--- config.mk ---
export PLATFORM = ihp-sg13g2
export DESIGN_NAME = imem_dmem_arbiter
export DESIGN_NICKNAME = d
export VERILOG_FILES = /design/src/rtl/imem_dmem_arbiter.sv
export SDC_FILE = /design/constraint.sdc
export NUM_CORES = 1
export LEC_CHECK = 0
export ABC_AREA = 1
export BUFFER_PORTS_ARGS = -buffer_cell sg13g2_buf_2
export CAP_MARGIN = 10
export CORE_UTILIZATION = 45
export CTS_BUF_LIST = sg13g2_buf_16
export DETAILED_ROUTE_END_ITERATION = 12
export HOLD_SLACK_MARGIN = 0.05
export PLACE_DENSITY_LB_ADDON = 0.2
export REMOVE_ABC_BUFFERS = 1
export SLEW_MARGIN = 20
export SYNTH_ARGS = -nofsm -noshare
export SYNTH_HDL_FRONTEND = slang
export SYNTH_SLANG_ARGS = --single-unit
--- constraint.sdc ---
create_clock -name clk -period 4.5 [get_ports clk]
set_input_delay 1.35 -clock clk [delete_from_list [all_inputs] [get_ports clk]]
set_output_delay 1.35 -clock clk [all_outputs]
set_load 0.005 [all_outputs]
--- src/rtl/imem_dmem_arbiter.sv ---
// imem_dmem_arbiter
//
// Shares one single-ported unified memory between the instruction-fetch (IF)
// stage and the data-memory (MEM) stage. A three-state FSM grants one requester
// at a time and drives a registered request/ready handshake to the memory. It
// generates byte lanes for byte accesses and returns one-cycle acks, read data
// and per-stage stall signals to the pipeline.
//
// Optional build macro: MEM_ARB_TIMEOUT_EN
//   Defined   - a 4-bit watchdog aborts a transfer whose m_ready never arrives.
//               The granted stage then gets an ack with zero read data, and
//               arb_err is set and held until reset.
//   Undefined - the FSM waits indefinitely for m_ready; arb_err is tied low.
//
// Ports
//   clk, rst            rising-edge clock, asynchronous active-high reset
//   if_req/if_addr      fetch request (held until if_ack), word-aligned fetch
//   if_rdata/if_ack     fetched word, valid with the one-cycle if_ack pulse
//   dm_rw               01 = write, 10 = read, 00/11 = no request
//   dm_byte             1 = byte access (lbu/sb), 0 = word access
//   dm_addr/dm_wdata    data address, store data (byte stores use [7:0])
//   dm_rdata/dm_ack     load data (byte loads zero-extended), one-cycle ack
//   stall_if/stall_mem  stage is requesting and not being acked this cycle
//   m_req..m_wdata      registered memory request, held until m_ready
//   m_rdata/m_ready     memory read data and one-cycle completion
//   arb_err             sticky timeout flag (optional feature only)

module imem_dmem_arbiter #(
  parameter int unsigned ADDR_W = 32,
  parameter int unsigned DATA_W = 32
) (
  input  logic              clk,
  input  logic              rst,
  // Instruction fetch port
  input  logic              if_req,
  input  logic [ADDR_W-1:0] if_addr,
  output logic [DATA_W-1:0] if_rdata,
  output logic              if_ack,
  // Data memory port
  input  logic [1:0]        dm_rw,
  input  logic              dm_byte,
  input  logic [ADDR_W-1:0] dm_addr,
  input  logic [DATA_W-1:0] dm_wdata,
  output logic [DATA_W-1:0] dm_rdata,
  output logic              dm_ack,
  // Pipeline stalls
  output logic              stall_if,
  output logic              stall_mem,
  // Unified memory port
  output logic              m_req,
  output logic              m_we,
  output logic [3:0]        m_be,
  output logic [ADDR_W-1:0] m_addr,
  output logic [DATA_W-1:0] m_wdata,
  input  logic [DATA_W-1:0] m_rdata,
  input  logic              m_ready,
  // Error flag
  output logic              arb_err
);

  localparam logic [1:0] DmWrite = 2'b01;
  localparam logic [1:0] DmRead  = 2'b10;

  typedef enum logic [1:0] {
    StIdle,
    StData,
    StFetch
  } state_e;

  state_e            state_q, state_d;
  logic              last_data_q, last_data_d;  // 1: last grant went to MEM
  logic              m_req_q, m_req_d;
  logic              m_we_q, m_we_d;
  logic [3:0]        m_be_q, m_be_d;
  logic [ADDR_W-1:0] m_addr_q, m_addr_d;
  logic [DATA_W-1:0] m_wdata_q, m_wdata_d;
  logic              byte_q, byte_d;
  logic [1:0]        lane_q, lane_d;
  logic              if_ack_q, if_ack_d;
  logic              dm_ack_q, dm_ack_d;
  logic [DATA_W-1:0] if_rdata_q, if_rdata_d;
  logic [DATA_W-1:0] dm_rdata_q, dm_rdata_d;

  logic              dm_valid;
  logic              grant_data;
  logic              grant_fetch;
  logic [7:0]        rd_byte;

`ifdef MEM_ARB_TIMEOUT_EN
  logic [3:0]        tmo_cnt_q, tmo_cnt_d;
  logic              arb_err_q, arb_err_d;
`endif

  // 11 is an illegal encoding from the control unit and is ignored.
  assign dm_valid = (dm_rw == DmWrite) || (dm_rw == DmRead);

  // Byte lane picked by the address latched at grant time.
  always_comb begin
    rd_byte = m_rdata[7:0];
    unique case (lane_q)
      2'd0: rd_byte = m_rdata[7:0];
      2'd1: rd_byte = m_rdata[15:8];
      2'd2: rd_byte = m_rdata[23:16];
      2'd3: rd_byte = m_rdata[31:24];
      default: rd_byte = m_rdata[7:0];
    endcase
  end

  always_comb begin
    state_d     = state_q;
    last_data_d = last_data_q;
    m_req_d     = m_req_q;
    m_we_d      = m_we_q;
    m_be_d      = m_be_q;
    m_addr_d    = m_addr_q;
    m_wdata_d   = m_wdata_q;
    byte_d      = byte_q;
    lane_d      = lane_q;
    if_ack_d    = 1'b0;
    dm_ack_d    = 1'b0;
    if_rdata_d  = if_rdata_q;
    dm_rdata_d  = dm_rdata_q;
    grant_data  = 1'b0;
    grant_fetch = 1'b0;
`ifdef MEM_ARB_TIMEOUT_EN
    tmo_cnt_d   = tmo_cnt_q;
    arb_err_d   = arb_err_q;
`endif

    unique case (state_q)
      StIdle: begin
        // The ack cycle is a dead cycle: the acked stage still shows its old
        // request, so arbitration waits until it has dropped or renewed it.
        if (!(if_ack_q || dm_ack_q)) begin
          if (dm_valid && (!if_req || !last_data_q)) begin
            grant_data = 1'b1;
          end else if (if_req) begin
            grant_fetch = 1'b1;
          end
        end

        if (grant_data) begin
          state_d     = StData;
          last_data_d = 1'b1;
          m_req_d     = 1'b1;
          m_we_d      = (dm_rw == DmWrite);
          byte_d      = dm_byte;
          lane_d      = dm_addr[1:0];
          if (dm_byte) begin
            m_be_d    = 4'b0001 << dm_addr[1:0];
            m_addr_d  = dm_addr;
            m_wdata_d = {4{dm_wdata[7:0]}};
          end else begin
            m_be_d    = 4'b1111;
            m_addr_d  = {dm_addr[ADDR_W-1:2], 2'b00};
            m_wdata_d = dm_wdata;
          end
        end else if (grant_fetch) begin
          state_d     = StFetch;
          last_data_d = 1'b0;
          m_req_d     = 1'b1;
          m_we_d      = 1'b0;
          m_be_d      = 4'b1111;
          m_addr_d    = {if_addr[ADDR_W-1:2], 2'b00};
          byte_d      = 1'b0;
        end

`ifdef MEM_ARB_TIMEOUT_EN
        if (grant_data || grant_fetch) begin
          tmo_cnt_d = 4'd0;
        end
`endif
      end

      StData, StFetch: begin
        if (m_ready) begin
          state_d = StIdle;
          m_req_d = 1'b0;
          if (state_q == StData) begin
            dm_ack_d = 1'b1;
            // Stores leave the last load value in place.
            if (!m_we_q) begin
              dm_rdata_d = byte_q ? {{(DATA_W-8){1'b0}}, rd_byte} : m_rdata;
            end
          end else begin
            if_ack_d   = 1'b1;
            if_rdata_d = m_rdata;
          end
        end
`ifdef MEM_ARB_TIMEOUT_EN
        // Counter reaches 15 on this edge: abort and ack with zero data.
        else if (tmo_cnt_q == 4'd14) begin
          state_d   = StIdle;
          m_req_d   = 1'b0;
          tmo_cnt_d = 4'd15;
          arb_err_d = 1'b1;
          if (state_q == StData) begin
            dm_ack_d   = 1'b1;
            dm_rdata_d = '0;
          end else begin
            if_ack_d   = 1'b1;
            if_rdata_d = '0;
          end
        end else begin
          tmo_cnt_d = tmo_cnt_q + 4'd1;
        end
`endif
      end

      default: begin
        state_d = StIdle;
        m_req_d = 1'b0;
      end
    endcase
  end

  always_ff @(posedge clk or posedge rst) begin
    if (rst) begin
      state_q     <= StIdle;
      last_data_q <= 1'b0;
      m_req_q     <= 1'b0;
      m_we_q      <= 1'b0;
      m_be_q      <= 4'b0000;
      m_addr_q    <= '0;
      m_wdata_q   <= '0;
      byte_q      <= 1'b0;
      lane_q      <= 2'd0;
      if_ack_q    <= 1'b0;
      dm_ack_q    <= 1'b0;
      if_rdata_q  <= '0;
      dm_rdata_q  <= '0;
    end else begin
      state_q     <= state_d;
      last_data_q <= last_data_d;
      m_req_q     <= m_req_d;
      m_we_q      <= m_we_d;
      m_be_q      <= m_be_d;
      m_addr_q    <= m_addr_d;
      m_wdata_q   <= m_wdata_d;
      byte_q      <= byte_d;
      lane_q      <= lane_d;
      if_ack_q    <= if_ack_d;
      dm_ack_q    <= dm_ack_d;
      if_rdata_q  <= if_rdata_d;
      dm_rdata_q  <= dm_rdata_d;
    end
  end

`ifdef MEM_ARB_TIMEOUT_EN
  always_ff @(posedge clk or posedge rst) begin
    if (rst) begin
      tmo_cnt_q <= 4'd0;
      arb_err_q <= 1'b0;
    end else begin
      tmo_cnt_q <= tmo_cnt_d;
      arb_err_q <= arb_err_d;
    end
  end

  assign arb_err = arb_err_q;
`else
  assign arb_err = 1'b0;
`endif

  assign m_req     = m_req_q;
  assign m_we      = m_we_q;
  assign m_be      = m_be_q;
  assign m_addr    = m_addr_q;
  assign m_wdata   = m_wdata_q;
  assign if_ack    = if_ack_q;
  assign dm_ack    = dm_ack_q;
  assign if_rdata  = if_rdata_q;
  assign dm_rdata  = dm_rdata_q;
  assign stall_if  = if_req && !if_ack_q;
  assign stall_mem = dm_valid && !dm_ack_q;

endmodule

==> flow_summary.ini, run 1 <==
[status]
outcome = complete, but fails checks
violations = fanout limit

[setup_path]
slowest_stage = xnor2_1
criticalPathCategory = in -> out
cp_data_arrival_time_ps = 1800
crit_family = XOR/XNOR gates
worst_setup_path_start_kind = input pin
r2r_slack_ps = 2810
slowest_delay_ps = 220
cp.required_ps = 3150
worstPathCellList = buf_2 > xnor2_1 > nor2_1 > buf_2
setup.worst_path.start = dm_rw[0]
path_buf_inv = 2
r2r-start = state_q[1]
critPathCaptureType = output pin
cp_max_fo = 4
path_common_cell = buf_2

[cts]
cts_sinks = 142
cts_resized = 0
ctsHoldBuffers = 0
path_clk_slew_ps = 20
cts_tree = done
cts.path.max_buffers = 3
clk_latency_ps = 290
htreeDepth = 5
cts.root.buffer_cell = buf_16
cts_made_buffers = 49
cts_setup_buffers = 0

[timing]
fin_skew_ps = 2.937
finalCritPeriodShare_pct = 70.02
setup_viol = 0
period_minus_slack_ps = 3151
drv_fanout = 1
hold_viol = 0
whs_ps = 283.1
worst_pin_slew_ps = 712.4
rsz0062_at_grt = false
setup_tns_ps = 0
relSlewSlack_pct = 71.59
max_freq_mhz = 317.4
finalMaxSlewViolations = 0

[floorplanning]
core-area_mm2 = 0.02668
dieArea_mm2 = 0.03980
start_util_pct = 45.63
ios = 274
tap_cells = 0
die_w_um = 199.5
rows = 43
dieHeight_um = 199.5

[placement]
postPlaceCellArea_mm2 = 0.01453
dp_hpwl_um = 22540
numPortBuffers = 270
place_congestion = 0.5878

[finish]
multi_input_area_mm2 = 0.004195
fin_nets = 1186
finish.utilization_pct = 63.06
syn_to_final_growth_pct = 38.19
antenna_cells = 0
final.fill_count = 1349
final_area_mm2 = 0.01683
seq_area_mm2 = 0.006956
layout-drive-gt1-share_pct = 31.14

[synth]
yosys_register_bits = 142
synthTopCellsByArea = dfrbpq_1 57%, nand2_1 7.8%, o21ai_1 5.1%
ys_types = 25
yosysMostFrequentCell = dfrbpq_1
postSynthCellCount = 694
synth_area_mm2 = 0.01218
ys.flop_type = dfrbpq_1
ys_seq_area_share_pct = 57.13
synth_top_area_cell = dfrbpq_1
synth.top_cells.by_count = 142 x dfrbpq_1, 131 x nand2_1, 68 x o21ai_1, 51 x inv_1
yosysWarnings = 1
yosysTopAreaCellShare_pct = 57.13
avgSynthCellArea_um2 = 17.55

[grt]
track_usage_pct = 9.425
grt_first_pass_wirelength_um = 42470
grt_pass1_vias = 6182
grt_remaining_overflow = 0
grt_max_degree = 17
antenna_found_initial = 0

[routing]
wire_per_inst_um = 26.84
via_count = 5800
drt-initial-drc-count = 256
routed_wirelength_um = 28530
ant_nets = 0
drc = 0
firstDrtPassIters = 4
vias_per_cell = 5.456

[pwr]
p_leak_nw = 759.2
power_density_mw_per_mm2 = 374.0
total_power_mw = 6.293
max-vdd-ir-drop_mv = 4.011

[min_path]
min-delay-start = m_wdata[10]
hold_class = reg -> reg

[job]
max_cap_violations = 0
layout make-up:
class	count	share of cell area [%]
multi-input cells	449	24.93
flip-flops and latches	142	41.34
inverters	56	1.930
clock inverters	14	0.4529
repair buffers	352	18.09
tie cells	1	0.04313
clock buffers	49	13.21
kinds of logic after synthesis:
family / synth area share (%)
multiplexers: 4.768
other: 0.05960
flip-flops: 57.13
AND/OR/NAND/NOR: 21.41
XOR/XNOR: 0.1192
buffers and inverters: 8.359
AO/OA/AOI/OAI: 8.151
cells in the final DEF (no fill, tap or decap), types with 34 or more instances in the layout:
master,netlist,final
a21oi_1,40,40
buf_1,9,82
buf_16,1,49
buf_2,14,270
dfrbpq_1,142,142
inv_1,51,65
nand2_1,131,131
nand3_1,34,34
nor2_1,40,40
o21ai_1,68,68
through the flow:
stage               std cells  setup slack [ps]
floorplan                 648             519.5
global placement         1000              1365
detailed placement       1000              1358
CTS                      1063              1357
global route             1063              1322
finish                   1063              1349
report_power, final:
part           switching, mW  total (mW)  internal, mW
clock                  0.540        2.12          1.58
combinational          0.728        1.43         0.704
sequential             0.197        2.74          2.54
total                   1.47        6.29          4.83
worst register-to-register path: cells and delay by family, from the launching register on:
kind,cells,stage delay [ps]
mux,1,210
buf+inv,3,580
simple gates,1,560
flops,1,210
state kept, by name (all words and copies together), names as in the netlist, 2 cells and up:
name,cells
dm_rdata,32
m_wdata,32
state_q,2
lane_q,2
m_be,4
m_addr,32
if_rdata,32
final timing paths:
check | cells past startpoint | to
worst max-delay path | 4 | stall_mem
worst min-delay path | 2 | m_wdata[10]
worst max register to register | 5 | if_rdata[1]
worst min register to register | 2 | m_wdata[10]
min in group asynchronous | 2 | dm_rdata[10]
max in group asynchronous | 6 | m_addr[20]
metal layers:
metal | vias up | share of wire, % | routed length [µm] | global-route usage [%]
Metal2 | 2599 | 51 | 14640 | 22.37
Metal3 | 86 | 46 | 13230 | 15.80
Metal1 | 3115 | - | - | -
Metal4 | 0 | 2.3 | 666 | 0.1558
Metal5 | - | 0 | 0 | 0
(Power assumes the default switching activity.)
==> run 2: changes to the inputs <==
==> constraint.sdc (replaced) <==
create_clock -name clk -period 2.98 [get_ports clk]
set_input_delay 0.894 -clock clk [delete_from_list [all_inputs] [get_ports clk]]
set_output_delay 0.894 -clock clk [all_outputs]
set_load 0.005 [all_outputs]
==> run 2 against run 1 <==
Net effect:
- utilization is 0.23 points higher
- critical path depth stayed put
- register-to-register slack worse by 1300 ps
- sequential share of layout area is 0.15 points lower
- count of clock-buffer cells in the layout stayed put
- the run still ends with fanout limit unresolved
- non-clock buffer count is 7 higher
==> flow_summary.ini, run 2 (same netlist as run 1, synthesis figures left out) <==
[placement]
dp_hpwl_um = 22670
place_congestion = 0.5841
dp_slack_ps = 682.6
dp_cells = 1007
numPortBuffers = 270

[grt]
track_usage_pct = 9.381
use_metal2_pct = 22.96
grt_remaining_overflow = 0
grt_first_pass_wirelength_um = 42400
grt_pass1_vias = 6158
antenna_found_initial = 0
grt_max_degree = 17
grtUsagemetal4_pct = 0
grt_util_metal3_pct = 15.30
top_usage_layer = Metal2

[cts]
clk_latency_ps = 290
htreeDepth = 5
cts.root.buffer_cell = buf_16
cts_setup_buffers = 0
cts_made_buffers = 49
cts.path.max_buffers = 3
cts_sinks = 142
cts_resized = 0
path_clk_slew_ps = 20
cts_tree = done
ctsHoldBuffers = 0

[routing]
ant_nets = 0
via_count = 5777
routed_wirelength_um = 28510
wire_per_inst_um = 26.64
firstDrtPassIters = 4
drt-initial-drc-count = 304
drc = 0
vias_per_cell = 5.399

[floorplanning]
start_util_pct = 45.63
rows = 43
tap_cells = 0
dieHeight_um = 199.5
core-area_mm2 = 0.02668
ios = 274
dieArea_mm2 = 0.03980
die_w_um = 199.5

[job]
max_cap_violations = 0

[setup_path]
worst_setup_path_start_kind = input pin
cp_data_arrival_time_ps = 1340
cp_max_fo = 4
criticalPathCategory = in -> out
slowest_delay_ps = 220
slowest_stage = xnor2_1
r2r_slack_ps = 1500
worstPathCellList = buf_2 > xnor2_1 > nor2_1 > buf_2
cp.required_ps = 2090
critPathCaptureType = output pin
path_common_cell = buf_2

[timing]
finalMaxSlewViolations = 0
fin_skew_ps = 10.32
worst_pin_slew_ps = 499.6
relSlewSlack_pct = 80.08
period_minus_slack_ps = 2233
setup_slack_ps = 746.9
setup_viol = 0
hold_viol = 0
drv_fanout = 1
finalCritPeriodShare_pct = 74.94
max_freq_mhz = 447.8
rsz0062_at_grt = false
setup_tns_ps = 0

[pwr]
total_power_mw = 9.496
p_leak_nw = 756.4
power_density_mw_per_mm2 = 562.3
max-vdd-ir-drop_mv = 9.363

[finish]
syn_to_final_growth_pct = 38.70
layout_common_cells = 272 x buf_2, 142 x dfrbpq_1, 131 x nand2_1, 86 x buf_1, 68 x o21ai_1
final_common_cell = buf_2
fin_nets = 1193
antenna_cells = 0
finalNonFillerCells = 1070
layout-drive-gt1-share_pct = 31.21
finish.utilization_pct = 63.29

[min_path]
hold_class = reg -> reg

[status]
outcome = complete, but fails checks
violations = fanout limit
[run 2: cell count changes in the layout (fill, tap and decap cells not counted)]
| cell | previous run | this run |
|---|---|---|
| buf_1 | 82 | 86 |
| buf_4 | 0 | 1 |
| buf_2 | 270 | 272 |
[run 2: final cells by class]
| cell class | instances | area, µm² |
|---|---|---|
| multi-input cells | 449 | 4195 |
| inverters | 56 | 324.8 |
| repair buffers | 359 | 3106 |
| flip-flops and latches | 142 | 6956 |
| clock buffers | 49 | 2223 |
| tie cells | 1 | 7.258 |
| clock inverters | 14 | 76.20 |
| fillers | 1334 | 9794 |
[run 2: power breakdown]
part           switching [mW]  total [mW]  internal [mW]
Sequential              0.297        4.13           3.84
Clock                   0.802        3.19           2.39
Combinational            1.10        2.17           1.07
Total                    2.20        9.50           7.30
[run 2: final timing paths]
check                            from     endpoint  cells past startpoint
max                          dm_rw[0]    stall_mem                      4
min                        m_wdata[0]   m_wdata[0]                      2
max reg2reg                    dm_ack   m_addr[24]                      9
min reg2reg                m_wdata[0]   m_wdata[0]                      2
max in group asynchronous         rst   m_addr[22]                      5
min in group asynchronous         rst  dm_rdata[3]                      2
[run 2: per-stage QoR]
stage,instance area [µm²],hold WS (ps)
after CTS,16890,286.8
final,16890,284.7
after detailed placement,14590,281.7
after global routing,16890,299.8
after global placement,14590,277.7
after floorplan,11480,275.7
[run 2: worst max-delay path, delay by kind of cell]
kind | cells | cell delay (ps)
buf+inv | 2 | 150
xor+xnor | 1 | 220
simple gates | 1 | 70
[run 2: layer usage]
| metal | share of wire, % | up-vias | routed length (µm) |
|---|---|---|---|
| Metal5 | 0 | - | 0 |
| Metal4 | 1.5 | 0 | 426 |
| Metal3 | 45 | 79 | 12840 |
| Metal2 | 53 | 2569 | 15240 |
| Metal1 | - | 3129 | - |
